===== config.mk =====
export PLATFORM = ihp-sg13g2
export DESIGN_NAME = rr_stream_mux
export DESIGN_NICKNAME = d
export VERILOG_FILES = /design/src/rtl/rr_stream_mux_pkg.sv /design/src/rtl/rr_stream_mux_arbiter.sv /design/src/rtl/rr_stream_mux.sv
export SDC_FILE = /design/constraint.sdc
export NUM_CORES = 1
export LEC_CHECK = 0
export ABC_AREA = 1
export BUFFER_PORTS_ARGS = -buffer_cell sg13g2_buf_2
export CORE_ASPECT_RATIO = 1.1
export CORE_UTILIZATION = 50
export DETAILED_ROUTE_END_ITERATION = 10
export PLACE_DENSITY_LB_ADDON = 0.2
export SETUP_SLACK_MARGIN = 0.02
export SLEW_MARGIN = 10
export SYNTH_ARGS = -nofsm -noshare
export SYNTH_HDL_FRONTEND = slang
export SYNTH_SLANG_ARGS = --single-unit

===== constraint.sdc =====
create_clock -name clk -period 2.95 [get_ports clk]
set_input_delay 0.7375 -clock clk [delete_from_list [all_inputs] [get_ports clk]]
set_output_delay 0.7375 -clock clk [all_outputs]
set_load 0.03 [all_outputs]

===== src/rtl/rr_stream_mux_pkg.sv =====
// Shared types for rr_stream_mux: stage state, mode encodings, parameter limits.
// Also holds the index-wrap helper used by the arbiter and the pointer update.
package rr_stream_mux_pkg;

  typedef enum logic {
    EMPTY = 1'b0,
    FULL  = 1'b1
  } stage_e;

  localparam logic MODE_SEL = 1'b0;
  localparam logic MODE_RR  = 1'b1;

  localparam int NUM_CH_MIN = 2;
  localparam int NUM_CH_MAX = 16;
  localparam int WIDTH_MIN  = 1;
  localparam int WIDTH_MAX  = 64;

  // Operands never exceed 2*n-1, so one conditional subtract is enough.
  function automatic int wrap_idx(input int v, input int n);
    return (v >= n) ? (v - n) : v;
  endfunction

endpackage


===== src/rtl/rr_stream_mux_arbiter.sv =====
// rr_arbiter: combinational round-robin search, first request at or after i_ptr, wrapping.
// Zero latency; o_any low and o_gnt zero when no request is present.
module rr_arbiter
  import rr_stream_mux_pkg::*;
#(
  parameter int NUM_CH = 4,
  parameter int SELW   = $clog2(NUM_CH)
) (
  input  logic [NUM_CH-1:0] i_req,
  input  logic [SELW-1:0]   i_ptr,
  output logic [NUM_CH-1:0] o_gnt,
  output logic [SELW-1:0]   o_idx,
  output logic              o_any
);

  int            w_pos;
  logic [SELW-1:0] w_c;

  always_comb begin
    o_gnt = '0;
    o_idx = '0;
    o_any = 1'b0;
    w_pos = 0;
    w_c   = '0;
    for (int i = 0; i < NUM_CH; i++) begin
      w_pos = wrap_idx(int'(i_ptr) + i, NUM_CH);
      w_c   = w_pos[SELW-1:0];
      if (!o_any && i_req[w_c]) begin
        o_any      = 1'b1;
        o_idx      = w_c;
        o_gnt[w_c] = 1'b1;
      end
    end
  end

endmodule


===== src/rtl/rr_stream_mux.sv =====
// N:1 stream mux (fixed select or round-robin) into a one-entry output register; 1-cycle latency,
// drains and refills in the same cycle; optional packet lock under RR_MUX_PKT_LOCK_EN.
module rr_stream_mux
  import rr_stream_mux_pkg::*;
#(
  parameter  int NUM_CH = 4,
  parameter  int WIDTH  = 8,
  localparam int SELW   = $clog2(NUM_CH)
) (
  input  logic                         clk,
  input  logic                         rst_n,
  input  logic                         mode,
  input  logic [SELW-1:0]              sel,
  input  logic [NUM_CH-1:0]            in_valid,
  input  logic [NUM_CH-1:0][WIDTH-1:0] in_data,
  output logic [NUM_CH-1:0]            in_ready,
  output logic                         out_valid,
  output logic [WIDTH-1:0]             out_data,
  output logic [SELW-1:0]              out_ch,
  input  logic                         out_ready
`ifdef RR_MUX_PKT_LOCK_EN
  ,
  input  logic [NUM_CH-1:0]            in_last,
  output logic                         out_last
`endif
);

  stage_e            r_state;
  stage_e            w_state_nxt;
  logic [WIDTH-1:0]  r_data;
  logic [SELW-1:0]   r_ch;
  logic [SELW-1:0]   r_ptr;
  logic [SELW-1:0]   w_rr_idx;
  logic [SELW-1:0]   w_gnt_idx;
  logic [NUM_CH-1:0] w_rr_gnt;
  logic [NUM_CH-1:0] w_gnt_oh;
  logic              w_rr_any;
  logic              w_load_ok;
  logic              w_take;

`ifdef RR_MUX_PKT_LOCK_EN
  logic              r_locked;
  logic [SELW-1:0]   r_lock_ch;
  logic              r_last;
`endif

  rr_arbiter #(
    .NUM_CH (NUM_CH),
    .SELW   (SELW)
  ) u_arb (
    .i_req  (in_valid),
    .i_ptr  (r_ptr),
    .o_gnt  (w_rr_gnt),
    .o_idx  (w_rr_idx),
    .o_any  (w_rr_any)
  );

  // An open packet owns the grant until its last beat transfers.
  always_comb begin
    w_gnt_oh  = '0;
    w_gnt_idx = '0;
`ifdef RR_MUX_PKT_LOCK_EN
    if (r_locked) begin
      w_gnt_oh[r_lock_ch] = 1'b1;
      w_gnt_idx           = r_lock_ch;
    end else
`endif
    if (mode == MODE_RR) begin
      if (w_rr_any) begin
        w_gnt_oh  = w_rr_gnt;
        w_gnt_idx = w_rr_idx;
      end
    end else if (int'(sel) < NUM_CH) begin
      w_gnt_oh[sel] = 1'b1;
      w_gnt_idx     = sel;
    end
  end

  assign w_load_ok = (r_state == EMPTY) || out_ready;
  assign in_ready  = (rst_n && w_load_ok) ? (w_gnt_oh & in_valid) : '0;
  assign w_take    = |in_ready;

  always_ff @(posedge clk or negedge rst_n) begin
    if (!rst_n) r_state <= EMPTY;
    else        r_state <= w_state_nxt;
  end

  always_comb begin
    w_state_nxt = r_state;
    if (w_take)         w_state_nxt = FULL;
    else if (out_ready) w_state_nxt = EMPTY;
  end

  always_comb begin
    out_valid = (r_state == FULL);
  end

  always_ff @(posedge clk or negedge rst_n) begin
    if (!rst_n) begin
      r_data <= '0;
      r_ch   <= '0;
      r_ptr  <= '0;
    end else if (w_take) begin
      r_data <= in_data[w_gnt_idx];
      r_ch   <= w_gnt_idx;
      if (mode == MODE_RR) r_ptr <= SELW'(wrap_idx(int'(w_gnt_idx) + 1, NUM_CH));
    end
  end

  assign out_data = r_data;
  assign out_ch   = r_ch;

`ifdef RR_MUX_PKT_LOCK_EN
  always_ff @(posedge clk or negedge rst_n) begin
    if (!rst_n) begin
      r_locked  <= 1'b0;
      r_lock_ch <= '0;
      r_last    <= 1'b0;
    end else if (w_take) begin
      r_locked  <= !in_last[w_gnt_idx];
      r_lock_ch <= w_gnt_idx;
      r_last    <= in_last[w_gnt_idx];
    end
  end

  assign out_last = r_last;
`endif

endmodule


==> results of run 1 <==
-- path summary, 6_finish.rpt --
check,slack [ns],cells after the start,to
min in group asynchronous,0.79,1,out_ch[1]$_DFFE_PN0P_
min,0.29,2,out_data[2]$_DFFE_PN0P_
min reg2reg,0.29,2,out_data[2]$_DFFE_PN0P_
max in group asynchronous,1.86,2,out_data[4]$_DFFE_PN0P_
max reg2reg,1.00,17,out_data[0]$_DFFE_PN0P_
max,0.39,11,in_ready[0]
-- report_power, final --
part           switching (mW)  internal [mW]  total, mW
sequential             0.0352          0.353      0.388
combinational           0.457          0.244      0.701
clock                  0.0355         0.0385     0.0741
total                   0.527          0.635       1.16
-- synth_stat cells, types with 2 or more instances --
| cell type | n | area share |
|---|---|---|
| nand2b_1 | 9 | 0.031 |
| nand3b_1 | 16 | 0.078 |
| buf_1 | 2 | 0.0055 |
| nand2_2 | 4 | 0.017 |
| buf_8 | 4 | 0.036 |
| nor2_2 | 6 | 0.025 |
| o21ai_1 | 2 | 0.0069 |
| dfrbpq_1 | 13 | 0.24 |
| buf_2 | 2 | 0.0069 |
| nor2_1 | 12 | 0.033 |
| nor2b_1 | 3 | 0.010 |
| nand3_1 | 37 | 0.13 |
| nand2b_2 | 8 | 0.044 |
| a21oi_1 | 9 | 0.031 |
| a21oi_2 | 2 | 0.011 |
| nand2_1 | 85 | 0.24 |
| inv_1 | 15 | 0.031 |
-- state kept, by name, indices dropped and copies added, names as in the netlist --
signal	flops
r_ptr	2
out_data	8
out_valid	1
out_ch	2
-- metal layers --
layer	track usage	vias up	part of all wire
Metal1	-	901	-
Metal2	0.206	695	0.55
Metal5	0	-	0
Metal3	0.110	38	0.42
Metal4	0	0	0.035
-- tightest hold or removal path, stage by stage (launching register included) --
cell and delay, ns:
dfrbpq_1 0.18, nand2_1 0.04, nand2_1 0.04
-- cells by family after synthesis --
logic type,count (synthesis)
compound gates,14
xor+xnor,1
buf+inv,25
flops,13
simple gates,182
-- cells in the final DEF (no fill, tap or decap), types with 2 or more instances in the layout --
| cell type | count |
|---|---|
| a21oi_2 | 2 |
| buf_2 | 56 |
| nand2b_1 | 9 |
| dfrbpq_1 | 13 |
| nor2b_1 | 3 |
| nand3_1 | 37 |
| buf_1 | 14 |
| nand2_2 | 4 |
| nor2_1 | 12 |
| nand2_1 | 85 |
| a21oi_1 | 9 |
| nand2b_2 | 8 |
| o21ai_1 | 2 |
| nor2_2 | 6 |
| nand3b_1 | 16 |
| inv_1 | 16 |
| buf_4 | 3 |
-- layout make-up --
class                   instances  area [µm²]  share of cell area
clock buffers                   3        43.5              0.0139
clock inverters                 1        5.44             0.00174
inverters                      16        88.9              0.0283
multi-input cells             197        1750               0.559
flip-flops and latches         13         637               0.203
repair buffers                 70         610               0.194
==> results.sh, run 1 <==
export IMPL_slew_violations=0
export IMPL_critPathBufInv=3
export IMPL_num_antenna_cells=0
export IMPL_finalInstanceArea_um2=3140
export IMPL_whs_ns=0.295
export IMPL_startpoint="in_valid[1]"
export IMPL_period_share=0.868
export IMPL_worst_slew_pin_slew_ns=0.250
export IMPL_cts_hold_buffers=0
export IMPL_syn_area_per_cell_um2=11.1
export IMPL_crit_path_frequent_cell="nand2_1"
export IMPL_cts_made_buffers=3
export IMPL_port_buffers=56
export IMPL_setup_slack_ns=0.389
export IMPL_synth_comb_area_leader="simple AND/OR/NAND/NOR gates"
export IMPL_ys_types=23
export IMPL_synth_area_um2=2620
export IMPL_placed_cells=296
export IMPL_cpPeakStageDelay_ns=0.16
export IMPL_cts_sinks=13
export IMPL_ys_ff_latch=13
export IMPL_pre_cts_slack_ns=0.432
export IMPL_first_pass_iters=4
export IMPL_post_route_util=0.636
export IMPL_root_buffer="buf_4"
export IMPL_chipWidth_um=104
export IMPL_initial_core_util=0.531
export IMPL_grt_usage=0.0761
export IMPL_dieArea_um2=11500
export IMPL_crit_family="simple AND/OR/NAND/NOR gates"
export IMPL_ant_nets=0
export IMPL_grt_overflow_total=0
export IMPL_fin_cells=300
export IMPL_critPathCaptureType="output port"
export IMPL_power_mw=1.16
export IMPL_max_slew_margin=0.900
export IMPL_synthSimpleGateAreaFrac=0.609
export IMPL_post_cts_resize_count=0
export IMPL_cp_slowest_cell="a21oi_1"
export IMPL_dpl_cell_area_um2=3090
export IMPL_via_count=1634
export IMPL_wl_per_cell_um=20.8
export IMPL_postRouteWirelength_mm=6.23
export IMPL_syn_inst=235
export IMPL_grt_max_degree=9
export IMPL_drv_fanout=0
export IMPL_clk_path_buf_depth=2
export IMPL_syn_num_nets=277
export IMPL_yosysWarnings=1
export IMPL_vdd_drop_max_v=0.00561
export IMPL_cp_arrival_ns=1.82
export IMPL_rsz0062_at_grt="false"
export IMPL_num_fill_cells=300
export IMPL_final_setup_tns_ns=0
export IMPL_min_delay_start="out_data[2]$_DFFE_PN0P_"
export IMPL_period_needed_ns=2.56
export IMPL_path_class="in -> out"
export IMPL_area_delta_synth_final_pct=19.7
export IMPL_max_freq_mhz=391
export IMPL_cts_tree="done"
export IMPL_post_drt_via_cell_ratio=5.45
export IMPL_synth_compound_area_frac=0.0540
export IMPL_antenna_found_initial=0
export IMPL_place_hpwl_mm=5.32
export IMPL_drtIter0Drc=128
export IMPL_cts_setup_buffers=0
export IMPL_setup_viol_count_final=0
export IMPL_clkLatencyLatePin_ns=0.17
export IMPL_synth_mux_area_frac=0
export IMPL_seq_area_frac_synth=0.243
export IMPL_drv_cap=0
export IMPL_worstPathMaxFanout=6
export IMPL_grt_pass1_vias=1662
export IMPL_wl_metal2_mm=3.41
export IMPL_required_ns=2.21
export IMPL_gp_congestion=0.569
export IMPL_clk_pin_slew_worst_paths_ns=0.05
export IMPL_status="finished clean"
export IMPL_crit_path_start_kind="input port"
export IMPL_placementRows=19
export IMPL_taps=0
export IMPL_p_per_area_nw_per_um2=371
export IMPL_finalNetCount=343
export IMPL_die_h_um=111
export IMPL_hold_viol_final=0
export IMPL_synth_xor_area_share=0.00554
export IMPL_route_metal3_wl_mm=2.60
export IMPL_drive_gt1_frac=0.267
export IMPL_metal4_length_um=218
export IMPL_ctsHtreeMaxLevel=1
export IMPL_drt_drc_violations_left=0
export IMPL_rr_startpoint="r_ptr[0]$_DFFE_PN0P_"
export IMPL_p_leak_nw=125
export IMPL_holdCritPathClass="reg -> reg"
export IMPL_skew_ns=0.00449
export IMPL_core_area_um2=4930
export IMPL_ys_flop_type="dfrbpq_1"
export IMPL_grt_pass1_wl_mm=10.0
export IMPL_io_pins=57
export IMPL_crit_chain="buf_2 > nand2_1 > nand2_1 > nor2_2 > inv_1 > a21oi_1 > nand3_1 > nand3_1 > nand2_1 > a21oi_1 > buf_2"
Power figures use the tool's default switching activity.
==> run 2: changes to the inputs <==
CORE_UTILIZATION = 40   (was 50)
TNS_END_PERCENT = 5   (was unset)
==> results.sh, run 2 (synthesis results as in run 1) <==
export IMPL_status="finished clean"
export IMPL_slew_violations=0
export IMPL_startpoint="in_valid[1]"
export IMPL_setup_viol_count_final=0
export IMPL_taps=0
export IMPL_whs_ns=0.296
export IMPL_drive_gt1_frac=0.266
export IMPL_setup_slack_ns=0.433
export IMPL_rsz0062_at_grt="false"
export IMPL_crit_family="simple AND/OR/NAND/NOR gates"
export IMPL_route_metal3_wl_mm=2.50
export IMPL_placementRows=22
export IMPL_root_buffer="buf_4"
export IMPL_grt_overflow_total=0
export IMPL_finalNetCount=344
export IMPL_area_delta_synth_final_pct=20.0
export IMPL_cp_arrival_ns=1.78
export IMPL_drv_fanout=0
export IMPL_period_needed_ns=2.52
export IMPL_hold_viol_final=0
export IMPL_initial_core_util=0.410
export IMPL_holdCritPathClass="reg -> reg"
export IMPL_power_mw=1.15
export IMPL_gp_congestion=0.558
export IMPL_via_count=1625
export IMPL_wl_per_cell_um=20.8
export IMPL_chipWidth_um=112
export IMPL_skew_ns=0.00204
export IMPL_num_antenna_cells=0
export IMPL_fin_cells=301
export IMPL_switchingPower_mw=0.517
export IMPL_ctsHtreeMaxLevel=1
export IMPL_post_cts_resize_count=0
export IMPL_drt_drc_violations_left=0
export IMPL_path_class="in -> out"
export IMPL_clk_pin_slew_worst_paths_ns=0.04
export IMPL_post_drt_via_cell_ratio=5.40
export IMPL_cts_hold_buffers=0
export IMPL_seq_area_um2=637
export IMPL_pre_cts_slack_ns=0.459
export IMPL_period_share=0.853
export IMPL_cp_slowest_cell="a21oi_1"
export IMPL_placed_cells=297
export IMPL_dpl_cell_area_um2=3100
export IMPL_multiInputGateArea_um2=1750
export IMPL_place_hpwl_mm=5.38
export IMPL_intPower_mw=0.637
export IMPL_metal4_length_um=211
export IMPL_cts_setup_buffers=0
export IMPL_p_per_area_nw_per_um2=367
export IMPL_cts_tree="done"
export IMPL_crit_chain="buf_2 > nand2_1 > nand2_1 > nor2_2 > inv_1 > a21oi_1 > nand3_1 > nand3_1 > nand2_1 > a21oi_2 > buf_2"
export IMPL_critPathBufInv=3
export IMPL_drtIter0Drc=73
export IMPL_io_pins=57
export IMPL_crit_path_frequent_cell="nand2_1"
export IMPL_vdd_drop_max_v=0.00538
export IMPL_layout_common_cells="nand2_1 (85), buf_2 (56), nand3_1 (37)"
export IMPL_grt_max_degree=9
export IMPL_cpPeakStageDelay_ns=0.15
export IMPL_grt_pass1_wl_mm=10.0
export IMPL_required_ns=2.21
export IMPL_die_h_um=120
export IMPL_wl_metal2_mm=3.54
export IMPL_grt_pass1_vias=1695
export IMPL_finalInstanceArea_um2=3140
export IMPL_max_slew_margin=0.891
export IMPL_grt_usage=0.0657
export IMPL_final_common_cell="nand2_1"
export IMPL_p_clk_frac=0.062
export IMPL_core_area_um2=6390
export IMPL_clk_path_buf_depth=2
export IMPL_p_leak_nw=213
export IMPL_power_switching_share=0.448
export IMPL_worst_slew_pin_slew_ns=0.273
export IMPL_final_setup_tns_ns=0
export IMPL_num_fill_cells=431
export IMPL_dieArea_um2=13400
export IMPL_critPathCaptureType="output port"
export IMPL_rr_startpoint="r_ptr[0]$_DFFE_PN0P_"
export IMPL_largest_reg_flops=8
export IMPL_clkLatencyLatePin_ns=0.17
export IMPL_postRouteWirelength_mm=6.25
export IMPL_cts_made_buffers=3
export IMPL_min_delay_start="out_data[3]$_DFFE_PN0P_"
export IMPL_cts_sinks=13
export IMPL_crit_path_start_kind="input port"
export IMPL_max_freq_mhz=397
export IMPL_power_frac_comb=0.604
export IMPL_first_pass_iters=4
export IMPL_worstPathMaxFanout=6
export IMPL_ant_nets=0
export IMPL_antenna_found_initial=0
export IMPL_seq_power_share=0.334
export IMPL_port_buffers=56
export IMPL_post_route_util=0.492
export IMPL_drv_cap=0
## run 2: cell types whose count changed in the layout (fill, tap and decap cells not counted)
cell / previous run / this run
buf_1: 14 / 15
## run 2: power groups by stage
stage | combinational, mW | clock, mW | sequential (mW)
after detailed placement | 0.701 | 0 | 0.389
after global placement | 0.699 | 0 | 0.390
final | 0.697 | 0.0721 | 0.385
after global routing | 0.787 | 0.0802 | 0.394
after CTS | 0.703 | 0.0744 | 0.387
after floorplan | 0.488 | 0 | 0.447
## run 2: per-layer routing
| layer | part of all wire | GRT usage | vias to the layer above |
|---|---|---|---|
| Metal1 | - | - | 900 |
| Metal5 | 0 | 0 | - |
| Metal4 | 0.034 | 0.00181 | 0 |
| Metal2 | 0.57 | 0.175 | 684 |
| Metal3 | 0.40 | 0.0964 | 41 |
## run 2: worst min-delay path: stages, from the launching register on
cell	delay, ns
dfrbpq_1	0.18
nand2_1	0.04
nand2_1	0.04
## run 2: cell type report
cell class,count,share of cell area
multi-input cells,197,0.557
flip-flops and latches,13,0.203
repair buffers,71,0.196
inverters,16,0.0283
clock buffers,3,0.0138
clock inverters,1,0.00173
## run 2: final timing paths
kind,cells past startpoint,slack (ns),endpoint
worst max-delay path,11,0.43,in_ready[2]
worst min-delay path,2,0.30,out_data[3]$_DFFE_PN0P_
worst max register to register,18,0.85,out_data[3]$_DFFE_PN0P_
worst min register to register,2,0.30,out_data[3]$_DFFE_PN0P_
max in group asynchronous,2,1.86,out_valid$_DFFE_PN0P_
min in group asynchronous,1,0.80,out_ch[0]$_DFFE_PN0P_
